## config.mk

```make
export PLATFORM = asap7
export DESIGN_NAME = mult8x8_seq
export DESIGN_NICKNAME = d
export VERILOG_FILES = /design/src/rtl/mult8x8_pkg.sv /design/src/rtl/mult_control.sv /design/src/rtl/mult8x8_seq.sv
export SDC_FILE = /design/constraint.sdc
export NUM_CORES = 1
export LEC_CHECK = 0
export ABC_AREA = 1
export BUFFER_PORTS_ARGS = -buffer_cell BUFx2_ASAP7_75t_R
export CORE_MARGIN = 1
export CORE_UTILIZATION = 50
export CORNER = BC
export DETAILED_ROUTE_END_ITERATION = 16
export GPL_ROUTABILITY_DRIVEN = 0
export HOLD_SLACK_MARGIN = 3.0
export MAX_ROUTING_LAYER = M5
export PLACE_DENSITY = 0.7
export SLEW_MARGIN = 20
export SYNTH_ARGS = -nofsm -noshare
export SYNTH_HDL_FRONTEND = slang
export SYNTH_HIERARCHICAL = 1
export SYNTH_MINIMUM_KEEP_SIZE = 0
export SYNTH_SLANG_ARGS = --single-unit
```

## constraint.sdc

```tcl
# times in ps, capacitances in fF
create_clock -name clk -period 1465 [get_ports clk]
set_input_delay 0 -clock clk [delete_from_list [all_inputs] [get_ports clk]]
set_output_delay 0 -clock clk [all_outputs]
set_load 5 [all_outputs]
```

## src/rtl/mult8x8_pkg.sv

```systemverilog
// Shared types and constants for the sequential 8x8 multiplier.
// The FSM states, step indices and datapath widths are defined here.
package mult8x8_pkg;

  localparam int OPND_W  = 8;
  localparam int PP_W    = 8;
  localparam int PROD_W  = 16;
  localparam int NIB_W   = 4;
  localparam int SHIFT_W = 4;

  typedef enum logic [1:0] {
    IDLE = 2'd0,
    CALC = 2'd1,
    DONE = 2'd2
  } state_e;

  // Step order: low*low, low*high, high*low, high*high nibbles
  localparam logic [1:0] STEP_LL = 2'd0;
  localparam logic [1:0] STEP_LH = 2'd1;
  localparam logic [1:0] STEP_HL = 2'd2;
  localparam logic [1:0] STEP_HH = 2'd3;

endpackage

```

## src/rtl/mult_control.sv

```systemverilog
// Control FSM and step counter for the sequential multiplier.
// Generates the nibble selects, shift amount and accumulator/output strobes.
module mult_control
  import mult8x8_pkg::*;
(
  input  logic               clk_i,
  input  logic               aclr_ni,
  input  logic               start_i,
  output logic               sel_a_o,
  output logic               sel_b_o,
  output logic [SHIFT_W-1:0] shift_o,
  output logic               acc_clr_o,
  output logic               acc_en_o,
  output logic               load_out_o,
  output logic               done_flag_o,
  output logic               busy_o,
  output logic [1:0]         count_o
);

  state_e     state_q, state_d;
  logic [1:0] count_q, count_d;
  logic       done_q, done_d;
  logic       busy_q, busy_d;

  always_ff @(posedge clk_i or negedge aclr_ni) begin
    if (!aclr_ni) begin
      state_q <= IDLE;
      count_q <= 2'd0;
      done_q  <= 1'b0;
      busy_q  <= 1'b0;
    end else begin
      state_q <= state_d;
      count_q <= count_d;
      done_q  <= done_d;
      busy_q  <= busy_d;
    end
  end

  always_comb begin
    state_d    = state_q;
    count_d    = count_q;
    acc_clr_o  = 1'b0;
    acc_en_o   = 1'b0;
    load_out_o = 1'b0;
    case (state_q)
      IDLE: begin
        if (start_i) begin
          acc_clr_o = 1'b1;
          count_d   = STEP_LL;
          state_d   = CALC;
        end
      end
      CALC: begin
        acc_en_o = 1'b1;
        count_d  = count_q + 2'd1;
        if (count_q == STEP_HH) begin
          load_out_o = 1'b1;
          state_d    = DONE;
        end
      end
      DONE:    state_d = IDLE;
      default: state_d = IDLE;
    endcase
    done_d = load_out_o;
    busy_d = (state_d != IDLE);
  end

  // Step index bit 1 picks the high nibble of A, bit 0 the high nibble of B
  always_comb begin
    sel_a_o = count_q[1];
    sel_b_o = count_q[0];
    case (count_q)
      STEP_LL: shift_o = SHIFT_W'(0);
      STEP_HH: shift_o = SHIFT_W'(8);
      default: shift_o = SHIFT_W'(4);
    endcase
  end

  assign done_flag_o = done_q;
  assign busy_o      = busy_q;
  assign count_o     = count_q;

endmodule

```

## src/rtl/mult8x8_seq.sv

```systemverilog
// Sequential 8x8 unsigned multiplier: one 4x4 partial product per cycle,
// accumulated over four steps into a registered 16-bit product.
module mult8x8_seq
  import mult8x8_pkg::*;
(
  input  logic              clk,
  input  logic              aclr_n,
  input  logic              start,
  input  logic [OPND_W-1:0] dataa,
  input  logic [OPND_W-1:0] datab,
  output logic [PROD_W-1:0] product8x8_out,
  output logic              done_flag,
  output logic              busy,
  output logic [1:0]        count_out
);

  logic               sel_a, sel_b;
  logic [SHIFT_W-1:0] shift_amt;
  logic               acc_clr, acc_en, load_out;

  logic [OPND_W-1:0]  a_q, b_q;
  logic [PROD_W-1:0]  acc_q, acc_d;
  logic [PROD_W-1:0]  product_q;
  logic [NIB_W-1:0]   nib_a, nib_b;
  logic [PP_W-1:0]    pp;
  logic [PROD_W-1:0]  pp_shifted;

  mult_control u_ctrl (
    .clk_i       (clk),
    .aclr_ni     (aclr_n),
    .start_i     (start),
    .sel_a_o     (sel_a),
    .sel_b_o     (sel_b),
    .shift_o     (shift_amt),
    .acc_clr_o   (acc_clr),
    .acc_en_o    (acc_en),
    .load_out_o  (load_out),
    .done_flag_o (done_flag),
    .busy_o      (busy),
    .count_o     (count_out)
  );

  always_comb begin
    nib_a      = sel_a ? a_q[7:4] : a_q[3:0];
    nib_b      = sel_b ? b_q[7:4] : b_q[3:0];
    pp         = PP_W'(nib_a) * PP_W'(nib_b);
    pp_shifted = PROD_W'(pp) << shift_amt;
    acc_d      = acc_q + pp_shifted;
  end

  // Operands are captured only on an accepted start, so later input changes are ignored
  always_ff @(posedge clk or negedge aclr_n) begin
    if (!aclr_n) begin
      a_q       <= '0;
      b_q       <= '0;
      acc_q     <= '0;
      product_q <= '0;
    end else begin
      if (acc_clr) begin
        a_q   <= dataa;
        b_q   <= datab;
        acc_q <= '0;
      end else if (acc_en) begin
        acc_q <= acc_d;
      end
      if (load_out) begin
        product_q <= acc_d;
      end
    end
  end

  assign product8x8_out = product_q;

endmodule

```

## asap7_excerpts/config.mk

```make
# From asap7/config.mk (excerpt)
# A value set with ?= is a default, which the design's own settings replace.
export DONT_USE_CELLS          = *x1p*_ASAP7* *xp*_ASAP7*
export DONT_USE_CELLS          += SDF* ICG*
export IO_PLACER_H             ?= M4
export IO_PLACER_V             ?= M5
export PLACE_DENSITY ?= 0.60
export MIN_ROUTING_LAYER       ?= M2
export MIN_CLK_ROUTING_LAYER   ?= M4
export MAX_ROUTING_LAYER       ?= M7
```

## asap7_excerpts/tech.lef

```lef
# From asap7/lef/asap7_tech_1x_201209.lef (excerpt)
LAYER M1
  TYPE ROUTING ;
  DIRECTION VERTICAL ;
  PITCH 0.036 ;
  WIDTH 0.018 ;
END M1
LAYER M2
  TYPE ROUTING ;
  DIRECTION HORIZONTAL ;
  WIDTH 0.018 ;
  PITCH 0.045 0.036 ;
END M2
LAYER M3
  TYPE ROUTING ;
  DIRECTION VERTICAL ;
  PITCH 0.036 ;
  WIDTH 0.018 ;
END M3
LAYER M4
  TYPE ROUTING ;
  DIRECTION HORIZONTAL ;
  PITCH 0.048 ;
  WIDTH 0.024 ;
END M4
LAYER M5
  TYPE ROUTING ;
  DIRECTION VERTICAL ;
  PITCH 0.048 ;
  WIDTH 0.024 ;
END M5
LAYER M6
  TYPE ROUTING ;
  DIRECTION HORIZONTAL ;
  PITCH 0.064 ;
  WIDTH 0.032 ;
END M6
LAYER M7
  TYPE ROUTING ;
  DIRECTION VERTICAL ;
  PITCH 0.064 ;
  WIDTH 0.032 ;
  TYPE ROUTING ;
  DIRECTION VERTICAL ;
END M7
# From asap7/lef/asap7sc7p5t_28_R_1x_220121a.lef (excerpt)
SITE asap7sc7p5t
  CLASS CORE ;
  SIZE 0.054 BY 0.270 ;
END asap7sc7p5t
```

## asap7_excerpts/setRC.tcl

```tcl
# From asap7/setRC.tcl (excerpt)
# kohm/um and fF/um, for estimates until the routed wires are extracted.
set_layer_rc -layer M2 -resistance 4.62311E-02 -capacitance 1.84542E-01
set_layer_rc -layer M3 -resistance 3.63251E-02 -capacitance 1.53955E-01
set_layer_rc -layer M4 -resistance 2.03083E-02 -capacitance 1.89434E-01
set_layer_rc -layer M5 -resistance 1.93005E-02 -capacitance 1.71593E-01
set_layer_rc -layer M6 -resistance 1.18619E-02 -capacitance 1.76146E-01
set_layer_rc -layer M7 -resistance 1.25311E-02 -capacitance 1.47030E-01
set_wire_rc -signal -resistance 3.23151E-02 -capacitance 1.73323E-01
set_wire_rc -clock -resistance 5.13971E-02 -capacitance 1.44549E-01
```

## asap7_excerpts/cells.lib

```liberty
/* An excerpt, not the whole library; the values are those that the flow read. Cells: for some kinds
   of gate, the type with the most total area after synthesis of run 1. It also covers part of the
   worst setup path after synthesis of run 1. Some of that path's arcs have their delay table, with
   only the index points near the path's slews and loads. Of an arc's conditions, only those that
   set its delay on the path are kept. The other tables are samples, cut to their first index
   points. Units and nominal conditions, the same in each file, are given once. Everything else is
   left out. */
/* asap7/lib/NLDM/asap7sc7p5t_INVBUF_RVT_FF_nldm_220122.lib.gz */
library (asap7sc7p5t_INVBUF_RVT_FF_nldm_211120) {
  delay_model : table_lookup;
  capacitive_load_unit (1,ff);
  leakage_power_unit : "1pW";
  time_unit : "1ps";
  voltage_unit : "1V";
  nom_temperature : 0;
  nom_voltage : 0.77;
  operating_conditions (PVT_0P77V_0C) {
    process : 1;
    temperature : 0;
    voltage : 0.77;
  }
  lu_table_template (delay_template_7x7_x1) {
    variable_1 : input_net_transition;
    variable_2 : total_output_net_capacitance;
  }
  cell (INVx1_ASAP7_75t_R) {
    area : 0.04374;
    pin (Y) {
      direction : output;
      function : "!A";
      timing () {
        related_pin : "A";
        timing_sense : negative_unate;
        timing_type : combinational;
        cell_rise (delay_template_7x7_x1) {
          index_1 ("10, 20, 40, 80");
          index_2 ("0.72, 1.44, 2.88, 5.76");
          values ( \
            "6.61307, 8.77241, 12.5882, 20.1878", \
            "8.68634, 11.5546, 16.0743, 23.6779", \
            "11.5826, 15.3862, 21.4407, 30.6086", \
            "15.5679, 20.7902, 28.861, 41.2033" \
          );
        }
      }
    }
    pin (A) {
      direction : input;
      capacitance : 0.683716;
    }
  }
}
/* asap7/lib/NLDM/asap7sc7p5t_OA_RVT_FF_nldm_211120.lib.gz */
library (asap7sc7p5t_OA_RVT_FF_nldm_211120) {
  cell (OAI21x1_ASAP7_75t_R) {
    area : 0.11664;
    leakage_power () {
      value : 91.5746;
    }
    pin (Y) {
      direction : output;
      function : "(!A1 * !A2) + (!B)";
    }
    pin (A1) {
      direction : input;
      capacitance : 1.23921;
    }
    pin (A2) {
      direction : input;
      capacitance : 1.07892;
    }
    pin (B) {
      direction : input;
      capacitance : 1.37889;
    }
  }
}
/* asap7/lib/NLDM/asap7sc7p5t_SIMPLE_RVT_FF_nldm_211120.lib.gz */
library (asap7sc7p5t_SIMPLE_RVT_FF_nldm_250407) {
  lu_table_template (delay_template_7x7) {
    variable_1 : input_net_transition;
    variable_2 : total_output_net_capacitance;
  }
  cell (FAx1_ASAP7_75t_R) {
    area : 0.20412;
    pin (CON) {
      direction : output;
      function : "(!A * !B) + (!A * !CI) + (!B * !CI)";
      timing () {
        related_pin : "B";
        timing_sense : negative_unate;
        timing_type : combinational;
        when : "(!A * CI)";
        cell_rise (delay_template_7x7) {
          index_1 ("40, 80");
          index_2 ("1.44, 2.88, 5.76");
          values ( \
            "29.095, 36.9912, 51.918", \
            "37.6216, 47.7828, 64.6741" \
          );
        }
      }
    }
    pin (SN) {
      direction : output;
      function : "(A * B * !CI) + (A * !B * CI) + (!A * B * CI) + (!A * !B * !CI)";
    }
    pin (A) {
      direction : input;
      capacitance : 2.04328;
    }
    pin (B) {
      direction : input;
      capacitance : 2.24198;
    }
    pin (CI) {
      direction : input;
      capacitance : 1.65129;
    }
  }
  cell (NAND2x2_ASAP7_75t_R) {
    area : 0.1458;
    pin (Y) {
      direction : output;
      function : "(!A) + (!B)";
      timing () {
        related_pin : "B";
        timing_sense : negative_unate;
        timing_type : combinational;
        cell_fall (delay_template_7x7) {
          index_1 ("5, 10, 20");
          index_2 ("1.44, 2.88, 5.76");
          values ( \
            "5.19586, 6.74077, 9.7204", \
            "6.33679, 8.18775, 11.2237", \
            "7.66387, 10.1078, 13.9841" \
          );
        }
      }
    }
    pin (A) {
      direction : input;
      capacitance : 2.09909;
    }
    pin (B) {
      direction : input;
      capacitance : 2.22176;
    }
  }
  cell (NOR2x1_ASAP7_75t_R) {
    area : 0.08748;
    cell_leakage_power : 45.8729;
    leakage_power () {
      value : 45.8729;
    }
    pin (Y) {
      direction : output;
      function : "(!A * !B)";
    }
    pin (A) {
      direction : input;
      capacitance : 1.08944;
    }
    pin (B) {
      direction : input;
      capacitance : 1.10419;
    }
  }
  cell (NOR2x2_ASAP7_75t_R) {
    area : 0.1458;
    pin (Y) {
      direction : output;
      function : "(!A * !B)";
      timing () {
        related_pin : "B";
        timing_sense : negative_unate;
        timing_type : combinational;
        cell_fall (delay_template_7x7) {
          index_1 ("5, 10");
          index_2 ("1.44, 2.88, 5.76");
          values ( \
            "5.86813, 7.70801, 11.1926", \
            "7.20706, 9.18673, 12.7118" \
          );
        }
      }
    }
    pin (A) {
      direction : input;
      capacitance : 2.10831;
    }
    pin (B) {
      direction : input;
      capacitance : 2.22658;
    }
  }
}
/* asap7/lib/NLDM/asap7sc7p5t_SEQ_RVT_FF_nldm_220123.lib */
library (asap7sc7p5t_SEQ_RVT_FF_nldm_220123) {
  power_lut_template (passive_power_template_7x1) {
    variable_1 : input_transition_time;
  }
  cell (DFFASRHQNx1_ASAP7_75t_R) {
    area : 0.37908;
    leakage_power () {
      value : 190.671;
    }
    pin (QN) {
      direction : output;
      function : "IQN";
    }
    pin (CLK) {
      direction : input;
      capacitance : 0.503152;
      internal_power () {
        when : "(!D * !RESETN * !SETN * !QN)";
        rise_power (passive_power_template_7x1) {
          index_1 ("5, 10, 20");
          values ( \
            "0.3345, 0.32966, 0.324972" \
          );
        }
      }
    }
    pin (D) {
      direction : input;
      capacitance : 0.623429;
    }
    pin (RESETN) {
      direction : input;
      capacitance : 0.802909;
    }
    pin (SETN) {
      direction : input;
      capacitance : 1.16446;
    }
    ff (IQN,IQNN) {
      clear : "!SETN";
      clocked_on : "CLK";
      next_state : "!D";
      preset : "!RESETN";
    }
  }
}
```

# ---- After elaboration in Yosys (flattened, before gate mapping)
# Index checks and enable logic that the tools add are counted.
dict set report totals {
  elab_cells 36
  output_inout_bits 20
  input_bits 19
  ff_bits 54
}
dict set report classes {
  n_addsub 2
  reduce_logical 6
  muxes 15
  shift 1
  multipliers 1
  n_eq_ne 3
}
# op count
set op_table {}
lappend op_table {{$mux W16} 2}
lappend op_table {{$add A16 B16 Y16} 1}
lappend op_table {{$shl A8 B4 Y16} 1}
lappend op_table {{$mul A4 B4 Y8} 1}
lappend op_table {{$mux W4} 2}
lappend op_table {{$pmux W2 S2} 2}
lappend op_table {{$pmux W4 S2} 1}
lappend op_table {{$mux W2} 3}
lappend op_table {{$reduce_bool A2 Y1} 3}
lappend op_table {{$mux W1} 5}
lappend op_table {{$logic_not A2 Y1} 2}
lappend op_table {{$add A2 B1 Y2 const B} 1}
lappend op_table {{$eq A2 B1 Y1 const B} 1}
lappend op_table {{$eq A2 B2 Y1 const B} 1}
lappend op_table {{$ne A2 B2 Y1 const B} 1}
lappend op_table {{$reduce_and A2 Y1} 1}

# ---- Logic depth before layout (Yosys ltp)
# Gate-level depths: netlist of run 1.
dict set report depth {
  depth_word 6
  mapped_depth 29
  depth_no_buf 28
}

# ---- Modules after synthesis
# The synthesis of run 1 kept the hierarchy.
# module cells_each instances area_each_um2 seq_area_each_um2
set by_module_without_submodules {}
lappend by_module_without_submodules {mult8x8_seq 604 1 72.011 18.196}
lappend by_module_without_submodules {mult_control 30 1 4.112 1.895}

# ---- Least setup slack after synthesis of run 1
# OpenSTA, ideal clock, no wires.
dict set report synth_timing {
  path_kind {register -> register}
  startpoint {register u_ctrl.count_q[0] (netlist: u_ctrl/count_o[0])}
  endpoint {register acc_q[9]}
  path_stages_with_launch 26
  t_required_ps 1448.8
  path_slack_ps 887.3
  arrival_ps 561.5
  period_less_slack_ps 577.7
  path_cell_list {DFFASRHQNx1 > INVx1 > BUFx6f > NAND2x2 > INVx2 > NOR2x2 > NAND2x1 > NAND2x1 > NAND2x1 > XOR2x2 > FAx1 > FAx1 > AND2x2 > AO21x1 > AO21x1 > NAND2x1 > FAx1 > INVx1 > FAx1 > INVx1 > NOR2x1 > NAND2x1 > NOR2x1 > NOR2x1 > XOR2x2 > OAI22x1}
}
dict set report synth_via {
  elab_chain_cells 6
  elab_cells_between_ends 9
  cone_classes {add/sub (1); mul (1); eq/ne (1); shift (1); mux (4); reduce/logical (1)}
}
# element line
set synth_rtl {}
lappend synth_rtl {{start: declaration} mult_control.sv:21} ;# logic [1:0] count_q, count_d;
lappend synth_rtl {{start signal: assignment} mult_control.sv:33} ;# count_q <= count_d;
lappend synth_rtl {{$mux W4 (tied with other cells)} mult8x8_seq.sv:45} ;# nib_b = sel_b ? b_q[7:4] : b_q[3:0];
lappend synth_rtl {{$mul A4 B4 Y8 or $pmux W4 S2 (tied branches)} {mult8x8_seq.sv:46, mult_control.sv:72}}
lappend synth_rtl {{$shl A8 B4 Y16 *} mult8x8_seq.sv:47} ;# pp_shifted = PROD_W'(pp) << shift_amt;
lappend synth_rtl {{$add A16 B16 Y16 *} mult8x8_seq.sv:48} ;# acc_d = acc_q + pp_shifted;
lappend synth_rtl {{$mux W16 *} mult8x8_seq.sv:63} ;# end else if (acc_en) begin
lappend synth_rtl {{$mux W16 *} mult8x8_seq.sv:59} ;# if (acc_clr) begin
lappend synth_rtl {{end signal: assignment} mult8x8_seq.sv:56} ;# acc_q <= '0;
lappend synth_rtl {{end signal: assignment} mult8x8_seq.sv:62} ;# acc_q <= '0;
lappend synth_rtl {{end signal: assignment} mult8x8_seq.sv:64} ;# acc_q <= acc_d;
lappend synth_rtl {{end: declaration} mult8x8_seq.sv:22} ;# logic [PROD_W-1:0] acc_q, acc_d;
# Mark *: on every way between the ends. The rest lies on a longest branch, timed or not. The select of a mux whose other input is x is not followed.
# A chain may end at the register's enable or synchronous reset.

# ---- Final worst setup path of run 1
dict set report layout_timing {
  startpoint {register u_ctrl.count_q[0] (netlist: u_ctrl/count_o[0])}
  endpoint {register product_q[9] (netlist: product8x8_out[9])}
}
dict set report layout_via {
  elab_chain_cells 4
  elab_cells_between_ends 9
  cone_classes {add/sub (1); mul (1); eq/ne (1); shift (1); mux (4); reduce/logical (1)}
}
# element line
set layout_rtl {}
lappend layout_rtl {{$mux W4 (tied with other cells)} mult8x8_seq.sv:45}
lappend layout_rtl {{$mul A4 B4 Y8 or $pmux W4 S2 (tied branches)} {mult8x8_seq.sv:46, mult_control.sv:72}}
lappend layout_rtl {{$shl A8 B4 Y16} mult8x8_seq.sv:47}
lappend layout_rtl {{$add A16 B16 Y16} mult8x8_seq.sv:48}
lappend layout_rtl {{end signal: assignment} mult8x8_seq.sv:57} ;# product_q <= '0;
lappend layout_rtl {{end signal: assignment} mult8x8_seq.sv:67} ;# product_q <= acc_d;
lappend layout_rtl {{end: declaration} mult8x8_seq.sv:23} ;# logic [PROD_W-1:0] product_q;
# Several ways; a longest one is shown, not always the timed one.

# ---- The excerpt's cells in the synthesized netlist of run 1
# cell_type count area_um2
set synth_cell_usage {}
lappend synth_cell_usage {DFFASRHQNx1 53 20.091}
lappend synth_cell_usage {OAI21x1 66 7.698}
lappend synth_cell_usage {NOR2x1 87 7.611}
lappend synth_cell_usage {INVx1 106 4.636}
lappend synth_cell_usage {NAND2x2 10 1.458}
lappend synth_cell_usage {NOR2x2 10 1.458}
lappend synth_cell_usage {FAx1 7 1.429}
lappend synth_cell_usage {{other types (28)} 295 31.741}
lappend synth_cell_usage {total 634 76.122}

# ---- Slew, load and delay along the worst setup path after synthesis of run 1
# OpenSTA, ideal clock, no wires.
dict set report synth_path_start {
  path_kind {register -> register}
  launch_clock_arrival_ps 0.0
}
# cell_type pins edge_in_out in_slew_ps fanout load_fF cell_delay_ps out_arrival_ps
set synth_path_arcs {}
lappend synth_path_arcs {DFFASRHQNx1 {CLK -> QN} {rise -> fall} 0.0 5 5.04 52.4 52.4}
lappend synth_path_arcs {INVx1 {A -> Y} {fall -> rise} 37.1 2 1.91 16.7 69.2}
lappend synth_path_arcs {BUFx6f {A -> Y} {rise -> rise} 20.5 9 11.83 20.2 89.3}
lappend synth_path_arcs {NAND2x2 {B -> Y} {rise -> fall} 15.5 2 2.70 9.0 98.3}
lappend synth_path_arcs {INVx2 {A -> Y} {fall -> rise} 12.0 1 2.23 8.0 106.3}
lappend synth_path_arcs {NOR2x2 {B -> Y} {rise -> fall} 9.7 4 3.78 10.2 116.5}
lappend synth_path_arcs {NAND2x1 {B -> Y} {fall -> rise} 15.8 2 2.18 13.8 130.3}
lappend synth_path_arcs {NAND2x1 {B -> Y} {rise -> fall} 19.6 2 2.17 11.8 142.1}
lappend synth_path_arcs {NAND2x1 {B -> Y} {fall -> rise} 15.6 1 0.92 9.7 151.8}
lappend synth_path_arcs {XOR2x2 {A -> Y} {rise -> rise} 12.8 1 2.24 27.2 179.0}
lappend synth_path_arcs {FAx1 {B -> SN} {rise -> fall} 11.4 4 5.10 82.2 261.2}
lappend synth_path_arcs {FAx1 {B -> CON} {fall -> rise} 74.4 3 3.14 47.8 309.0}
lappend synth_path_arcs {{(+3 left out)} - - - - - - -}
lappend synth_path_arcs {AO21x1 {A1 -> Y} {fall -> fall} 9.3 3 2.72 21.1 390.6}
lappend synth_path_arcs {NAND2x1 {B -> Y} {fall -> rise} 16.5 1 2.24 14.2 404.7}
lappend synth_path_arcs {FAx1 {B -> CON} {rise -> fall} 24.5 2 1.97 22.9 427.7}
lappend synth_path_arcs {INVx1 {A -> Y} {fall -> rise} 33.2 2 2.89 19.6 447.3}
lappend synth_path_arcs {FAx1 {CI -> CON} {rise -> fall} 24.8 1 0.68 16.1 463.4}
lappend synth_path_arcs {INVx1 {A -> Y} {fall -> rise} 21.1 3 3.37 17.7 481.1}
lappend synth_path_arcs {NOR2x1 {A -> Y} {rise -> fall} 24.2 2 2.36 16.5 497.6}
lappend synth_path_arcs {NAND2x1 {B -> Y} {fall -> rise} 19.3 1 1.10 11.4 508.9}
lappend synth_path_arcs {NOR2x1 {B -> Y} {rise -> fall} 15.6 2 2.19 12.4 521.4}
lappend synth_path_arcs {NOR2x1 {B -> Y} {fall -> rise} 17.4 1 0.92 9.4 530.7}
lappend synth_path_arcs {XOR2x2 {A -> Y} {rise -> fall} 12.0 2 2.29 22.4 553.2}
lappend synth_path_arcs {OAI22x1 {A1 -> Y} {fall -> rise} 10.7 1 0.62 8.3 561.5}
dict set report synth_path_end {
  arrival_ps 561.5
  t_required_ps 1448.8
  path_slack_ps 887.3
}

==> flow_summary.json, run 1 <==
{
  "routed_via_density": 6.16,
  "post-cts-setup-buffers": 0,
  "end_kind": "flop",
  "fin_skew_ps": 4.91,
  "coreArea_um2": 150,
  "synth.area.top_cells": "DFFASRHQNx1 26%, OAI21x1 10%, NOR2x1 10%",
  "setup_viol": 0,
  "clk_pin_slew_ps": 24,
  "status": "finished clean",
  "synth_cells": 634,
  "crit_path_max_fanout": 10,
  "post-synth-top-area-cell": "DFFASRHQNx1",
  "maxCapViolations": 0,
  "critPathLaunchType": "flop",
  "grt_pass1_vias": 5192,
  "avgSynthCellArea_um2": 0.120,
  "routedWlPerCell_um": 1.59,
  "totalNegativeSetupSlack_ps": 0,
  "synth.distinct_cells": 35,
  "synth_area_um2": 76.1,
  "first_iter_violations": 54,
  "required_ps": 1497,
  "chipHeight_um": 14.3,
  "grt.total_usage_pct": 11.2,
  "tritoncts": "built",
  "area_growth_pct": 15.7,
  "numCtsBuffers": 5,
  "synthMostInstantiatedCell": "INVx1",
  "clock_latency_ps": 48,
  "diodes": 0,
  "fin_crit_sh_pct": 44.4,
  "synth_common_cells": "106 x INVx1, 87 x NOR2x1, 71 x NAND2x1",
  "crit_type": "flop to flop",
  "ys_warn_count": 33,
  "fp-row-count": 45,
  "m4_length_um": 83,
  "rsz0062_at_grt": "no",
  "routed_wl_um": 1390,
  "ant_nets": 0,
  "initial_utilization_pct": 50.9,
  "hold_viol": 0,
  "wl_m2_um": 553,
  "port_buffers": 38,
  "cts-root-buf": "BUFx4",
  "synth-seq-area-share_pct": 26.4,
  "fp.dieW_um": 14.3,
  "worstPathArrival_ps": 682,
  "dr.pass1.iters": 3,
  "drive_above_1_share_pct": 26.0,
  "cts.sinks": 53,
  "cts_max_path_buffers": 2,
  "maxSlewViolCount": 0,
  "drcViolationCount": 0,
  "synth_seq_cells": 53,
  "ios": 39,
  "overflow": 0,
  "final_nets": 810,
  "synthFlopType": "DFFASRHQNx1",
  "tightestPinTransition_ps": 221,
  "max_freq_mhz": 1540,
  "grt_max_degree": 43,
  "period_needed_ps": 650,
  "fillers": 742,
  "routed-wl-m3_um": 735,
  "netlist.area_leader.share_pct": 26.4,
  "via_count": 5393,
  "relSlewSlack_pct": 30.9,
  "hold_path.class": "input pin to asynchronous set/reset pin",
  "async_flop_share_pct": 100,
  "die-area_um2": 206,
  "cts_htree_levels": 2,
  "grt_pass1_wl_um": 2360,
  "dp_hpwl_um": 1080
}
cell families after synthesis:
kind of cell	Yosys count	share of synthesized area, %
AOI/OAI and AO/OA	179	26.4
buffers and inverters	136	9.56
adders and majority gates	9	2.22
DFF	53	26.4
other	3	0.172
xor gates and xnor gates	25	5.29
and+or+nand+nor	229	30.0
per-stage QoR:
| stage | utilization (%) | cell area, µm² | setup WS [ps] | std cells | hold WS, ps |
|---|---|---|---|---|---|
| detailed placement | 54.7 | 81.8 | 820 | 794 | 14.0 |
| global placement | 54.7 | 81.8 | 835 | 794 | 13.9 |
| global route | 58.9 | 88.1 | 785 | 875 | 11.4 |
| finish | 58.9 | 88.1 | 815 | 875 | 6.36 |
| floorplan | - | 78.4 | 887 | 686 | -16.9 |
| CTS | 58.9 | 88.1 | 817 | 875 | 9.22 |
layout make-up:
| class | instances | area (µm²) | share of cell area [%] |
|---|---|---|---|
| clock buffer | 6 | 0.744 | 0.844 |
| clock inverter | 2 | 0.204 | 0.232 |
| inverter | 116 | 5.29 | 6.01 |
| multi-input combinational | 442 | 48.6 | 55.2 |
| sequential | 53 | 20.1 | 22.8 |
| tap | 90 | 2.62 | 2.98 |
| tie | 55 | 2.41 | 2.73 |
| timing repair buffer | 111 | 8.09 | 9.19 |
layer usage:
metal	up-vias	track usage [%]	share of wire, %
M1	2210	-	-
M2	2979	19.8	40
M3	180	18.6	53
M4	24	1.79	6.0
M5	0	1.19	1.2
M6	0	-	0
M7	-	-	0
critical path, stage by stage (launching register included):
cell         delay (ps)
DFFASRHQNx1          61
INVx1                51
NOR2x1               26
NOR2x2               15
NAND2x1              12
NAND2x1              14
NAND2x1               9
XOR2x2               27
FAx1                 87
FAx1                 82
AND2x2               24
AO21x1               17
AO21x1               23
NAND2x1              16
FAx1                 25
INVx1                20
FAx1                 17
INVx1                19
NOR2x1               17
NAND2x1              13
NOR2x1               14
NOR2x1               10
XOR2x2               23
AOI21x1               9
cells in the final DEF (no fill, tap or decap), types with 10 or more instances in the layout:
cell type	count
BUFx2	111
INVx1	106
NOR2x1	87
NAND2x1	71
OAI21x1	66
AOI21x1	63
DFFASRHQNx1	53
TIEHIx1	53
AO21x1	35
XOR2x2	23
AND2x2	22
NAND3x1	18
NAND2x2	10
NOR2x2	10
what timing repair did:
item / in CTS / in global routing
gates resized for setup: 0 / 0
hold endpoints to repair: 73 / 0
hold buffers: 73 / 0
sequential cells by signal, summed over array words and instances (netlist names):
| name | flops |
|---|---|
| acc_q | 16 |
| product8x8_out | 16 |
| a_q | 8 |
| b_q | 8 |
| u_ctrl/count_o | 2 |
| u_ctrl/busy_o | 1 |
| u_ctrl/done_flag_o | 1 |
| u_ctrl/state_q | 1 |
final timing paths:
kind	start	endpoint	slack, ps	cells after the start
worst max register to register	u_ctrl/count_o[0]$_DFFE_PN0P_	product8x8_out[9]$_DFFE_PN0P_	815	23
worst max-delay path	u_ctrl/count_o[0]$_DFFE_PN0P_	product8x8_out[9]$_DFFE_PN0P_	815	23
max in group asynchronous	aclr_n	a_q[5]$_DFFE_PN0P_	1396	5
worst min register to register	acc_q[7]$_DFFE_PN0P_	acc_q[7]$_DFFE_PN0P_	46	1
worst min-delay path	aclr_n	product8x8_out[14]$_DFFE_PN0P_	6	4
min in group clk	datab[3]	b_q[3]$_DFFE_PN0P_	11	6
Power of run 1 is not shown: default switching activity piles up to over one toggle a cycle in this logic, so the estimate is an artifact.
==> inputs of run 2 (changes only) <==
clock period = 680 ps   (was 1465 ps; I/O delays follow)
==> run 2 against run 1 <==
Against the previous run:
- routed wire length down 2.6%
- fmax increased by 1.4%
- global-route usage decreased by 0.20 points
- setup slack worse by 780 ps
- largest cell class unchanged
- clock skew decreased by 0.19 ps
- design area is essentially flat
- non-clock buffer count is the same
- die area did not move
==> flow_summary.json, run 2 (same netlist as run 1, synthesis figures left out) <==
{
  "drive_above_1_share_pct": 26.0,
  "crit_path_top_delay_cell": "FAx1",
  "ios": 39,
  "cts_htree_levels": 2,
  "cts_max_path_buffers": 2,
  "r2r_slack_ps": 39,
  "maxCapViolations": 0,
  "area_growth_pct": 15.7,
  "grt_pass1_vias": 5181,
  "routedWlPerCell_um": 1.55,
  "fp-row-count": 45,
  "hold_slack_ps": 4.22,
  "end_kind": "flop",
  "hold_viol": 0,
  "ant_nets": 0,
  "initial_utilization_pct": 50.9,
  "r2r-start": "u_ctrl/count_o[0]$_DFFE_PN0P_",
  "critPathLaunchType": "flop",
  "chipHeight_um": 14.3,
  "path_buf_inv": 3,
  "rsz0062_at_grt": "no",
  "die-area_um2": 206,
  "routed_wl_um": 1350,
  "fp.dieW_um": 14.3,
  "cts.sinks": 53,
  "required_ps": 712,
  "overflow": 0,
  "tightestPinTransition_ps": 220,
  "max_freq_mhz": 1560,
  "cp_cell_sequence": "INVx1 > NOR2x1 > NOR2x2 > NAND2x1 > NAND2x1 > NAND2x1 > XOR2x2 > FAx1 > FAx1 > AND2x2 > AO21x1 > AO21x1 > NAND2x1 > FAx1 > INVx1 > FAx1 > INVx1 > NOR2x1 > NAND2x1 > NOR2x1 > NOR2x1 > XOR2x2 > OAI22x1",
  "dr.pass1.iters": 4,
  "numCtsBuffers": 5,
  "relSlewSlack_pct": 31.1,
  "cp_top_family": "adder cells",
  "routed_via_density": 6.14,
  "grt.total_usage_pct": 11.0,
  "grt_pass1_wl_um": 2320,
  "drcViolationCount": 0,
  "wl_m2_um": 542,
  "crit_path_max_fanout": 10,
  "m4_length_um": 84,
  "worstPathArrival_ps": 673,
  "fin_crit_sh_pct": 94.3,
  "diodes": 0,
  "tritoncts": "built",
  "fin_skew_ps": 4.71,
  "fillers": 773,
  "post-cts-setup-buffers": 0,
  "crit_type": "flop to flop",
  "routed-wl-m3_um": 707,
  "final_util_pct": 58.9,
  "cts-root-buf": "BUFx4",
  "fin_cells": 875,
  "clock_latency_ps": 47,
  "cp_common_cell": "NAND2x1",
  "coreArea_um2": 150,
  "final_common_cell": "BUFx2",
  "final_nets": 810,
  "grt_max_degree": 44,
  "layout_common_cells": "111 x BUFx2, 106 x INVx1, 87 x NOR2x1, 71 x NAND2x1, 66 x OAI21x1",
  "via_count": 5374,
  "critPathLaunch": "u_ctrl/count_o[0]$_DFFE_PN0P_",
  "dp_hpwl_um": 1080,
  "totalNegativeSetupSlack_ps": 0,
  "clk_pin_slew_ps": 24,
  "setup_viol": 0,
  "dpl.cell_count": 794,
  "cp_slowest_stage_delay_ps": 84,
  "port_buffers": 38,
  "status": "finished clean",
  "hold_path.class": "input pin to asynchronous set/reset pin",
  "maxSlewViolCount": 0,
  "period_needed_ps": 641,
  "first_iter_violations": 59
}
## run 2: through the flow
step           setup WS (ps)  cell area, µm²
2_1_floorplan            102            78.4
4_1_cts                 35.8            88.1
5_1_grt                 12.2            88.1
3_5_place_dp            39.4            81.8
3_3_place_gp            49.7            81.8
6_report                38.8            88.1
## run 2: metal layers
| layer | track usage (%) | part of all wire [%] | up-vias |
|---|---|---|---|
| M4 | 1.88 | 6.2 | 26 |
| M2 | 19.2 | 40 | 2944 |
| M6 | - | 0 | 0 |
| M1 | - | - | 2209 |
| M5 | 1.29 | 1.3 | 0 |
| M3 | 18.3 | 52 | 195 |
| M7 | - | 0 | - |
## run 2: area by class of cell
type,instances,area [µm²],area share [%]
Tap cell,90,2.62,2.98
Inverter,116,5.29,6.01
Clock inverter,2,0.190,0.215
Sequential cell,53,20.1,22.8
Tie cell,55,2.41,2.73
Multi-Input combinational cell,442,48.6,55.2
Clock buffer,6,0.744,0.844
Timing Repair Buffer,111,8.09,9.19
## run 2: final timing paths
kind | end | depth (start not counted)
min reg2reg | acc_q[7]$_DFFE_PN0P_ | 1
max in group asynchronous | a_q[5]$_DFFE_PN0P_ | 5
min in group clk | b_q[6]$_DFFE_PN0P_ | 6
min | acc_q[14]$_DFFE_PN0P_ | 4
max reg2reg | acc_q[9]$_DFFE_PN0P_ | 23
max | acc_q[9]$_DFFE_PN0P_ | 23
## run 2: what timing repair did
| item | 4_1_cts | 5_1_grt |
|---|---|---|
| endpoints found under the hold margin | 73 | 0 |
| hold buffers | 73 | 0 |
| resized for setup | 0 | 0 |
## run 2: worst register-to-register path, stage delays in order, from the launching register on
cell and delay [ps]:
DFFASRHQNx1 60, INVx1 51, NOR2x1 29, NOR2x2 15, NAND2x1 12, NAND2x1 14, NAND2x1 9, XOR2x2 27
FAx1 84, FAx1 81, AND2x2 23, AO21x1 17, AO21x1 22, NAND2x1 16, FAx1 25, INVx1 20
FAx1 17, INVx1 19, NOR2x1 18, NAND2x1 13, NOR2x1 13, NOR2x1 10, XOR2x2 23, OAI22x1 9
Power of run 2 is left out for the same reason.
==> inputs of run 3 (changes only) <==
clock period = 720 ps   (was 680 ps; I/O delays follow)
==> run 3 against run 2 <==
Against the previous run:
- final cell count is 0.11% lower
- critical endpoint unchanged
- highest routed layer unchanged
- via count is 0.80% lower
- design area hardly changed
- utilization hardly changed
- fmax is 0.40% lower
- first-iteration DRC count is 10% higher
- setup slack better by 37 ps
- register-to-register slack better by 37 ps
- clock-buffer cell count stayed put
==> flow_summary.json, run 3 (same netlist as run 1, synthesis figures left out) <==
{
  "relSlewSlack_pct": 31.2,
  "cts.sinks": 53,
  "cts_max_path_buffers": 2,
  "crit_type": "flop to flop",
  "dr.pass1.iters": 4,
  "diodes": 0,
  "grt_pass1_wl_um": 2390,
  "fin_crit_sh_pct": 89.4,
  "final_common_cell": "BUFx2",
  "holdBufCountCts": 72,
  "maxSlewViolCount": 0,
  "status": "finished clean",
  "r2r_cells": 23,
  "ios": 39,
  "rsz0062_at_grt": "no",
  "cts_resized": 0,
  "routedWlPerCell_um": 1.56,
  "routed_via_density": 6.10,
  "totalNegativeSetupSlack_ps": 0,
  "dp_hpwl_um": 1070,
  "first_iter_violations": 65,
  "max_freq_mhz": 1550,
  "r2r_slack_ps": 76,
  "ant_nets": 0,
  "final_nets": 809,
  "drive_above_1_share_pct": 25.9,
  "r2r-start": "u_ctrl/count_o[0]$_DFFE_PN0P_",
  "hold_viol": 0,
  "r2r_end": "acc_q[9]$_DFFE_PN0P_",
  "via_count": 5331,
  "design_area_um2": 88.0,
  "fp.dieW_um": 14.3,
  "cts_htree_levels": 2,
  "clk_pin_slew_ps": 24,
  "maxCapViolations": 0,
  "area_growth_pct": 15.6,
  "fin_skew_ps": 5.06,
  "fp-row-count": 45,
  "place_area_um2": 81.8,
  "cts-root-buf": "BUFx4",
  "end_kind": "flop",
  "initial_utilization_pct": 50.9,
  "worstPathArrival_ps": 676,
  "die-area_um2": 206,
  "critPathLaunchType": "flop",
  "crit_path_max_fanout": 10,
  "required_ps": 752,
  "tritoncts": "built",
  "post-cts-setup-buffers": 0,
  "grt_pass1_vias": 5223,
  "hold_path.class": "input pin to asynchronous set/reset pin",
  "overflow": 0,
  "grt.total_usage_pct": 11.3,
  "setup_viol": 0,
  "routed_wl_um": 1360,
  "port_buffers": 38,
  "tightestPinTransition_ps": 220,
  "chipHeight_um": 14.3,
  "grt_max_degree": 47,
  "coreArea_um2": 150,
  "period_needed_ps": 644,
  "numCtsBuffers": 5,
  "layout_common_cells": "110 x BUFx2, 106 x INVx1, 87 x NOR2x1, 71 x NAND2x1, 66 x OAI21x1",
  "clock_latency_ps": 48,
  "hold_slack_ps": 3.78,
  "final_util_pct": 58.8,
  "drcViolationCount": 0
}
-- run 3: cell types whose count changed in the layout (fill, tap and decap cells not counted) --
cell | previous run | this run
BUFx2 | 111 | 110
-- run 3: per-layer routing --
layer | routed length (µm) | track usage, %
M7 | 0 | -
M5 | 17 | 1.27
M3 | 701 | 18.3
M2 | 550 | 20.1
M4 | 92 | 2.09
M6 | 0 | -
-- run 3: critical path, stage by stage, from the launching register on --
cell	delay [ps]
DFFASRHQNx1	61
INVx1	50
NOR2x1	26
NOR2x2	15
NAND2x1	12
NAND2x1	14
NAND2x1	9
XOR2x2	27
FAx1	85
FAx1	81
AND2x2	24
AO21x1	17
AO21x1	22
NAND2x1	15
FAx1	25
INVx1	21
FAx1	17
INVx1	19
NOR2x1	18
NAND2x1	13
NOR2x1	13
NOR2x1	10
XOR2x2	23
OAI22x1	10
-- run 3: how the worst max path moves through the flow --
stage	end	cells past startpoint	from
CTS	acc_q[9]$_DFFE_PN0P_	23	u_ctrl/count_o[0]$_DFFE_PN0P_
floorplan	acc_q[9]$_DFFE_PN0P_	25	u_ctrl/count_o[0]$_DFFE_PN0P_
finish	acc_q[9]$_DFFE_PN0P_	23	u_ctrl/count_o[0]$_DFFE_PN0P_
global route	acc_q[9]$_DFFE_PN0P_	23	u_ctrl/count_o[0]$_DFFE_PN0P_
detailed placement	acc_q[9]$_DFFE_PN0P_	23	u_ctrl/count_o[0]$_DFFE_PN0P_
global placement	acc_q[9]$_DFFE_PN0P_	23	u_ctrl/count_o[0]$_DFFE_PN0P_
-- run 3: final cells by class --
type	instances	area, µm²
Fill cell	764	61.6
Multi-Input combinational cell	442	48.6
Sequential cell	53	20.1
Timing Repair Buffer	110	8.02
Inverter	116	5.29
Tap cell	90	2.62
Tie cell	55	2.41
Clock buffer	6	0.744
Clock inverter	2	0.190
-- run 3: per-stage QoR --
stage,setup slack [ps],std cells
after floorplan,142,686
after global placement,89.7,794
after detailed placement,78.8,794
after CTS,75.1,874
after global routing,47.5,874
final,76.2,874
Power of run 3 is left out for the same reason.
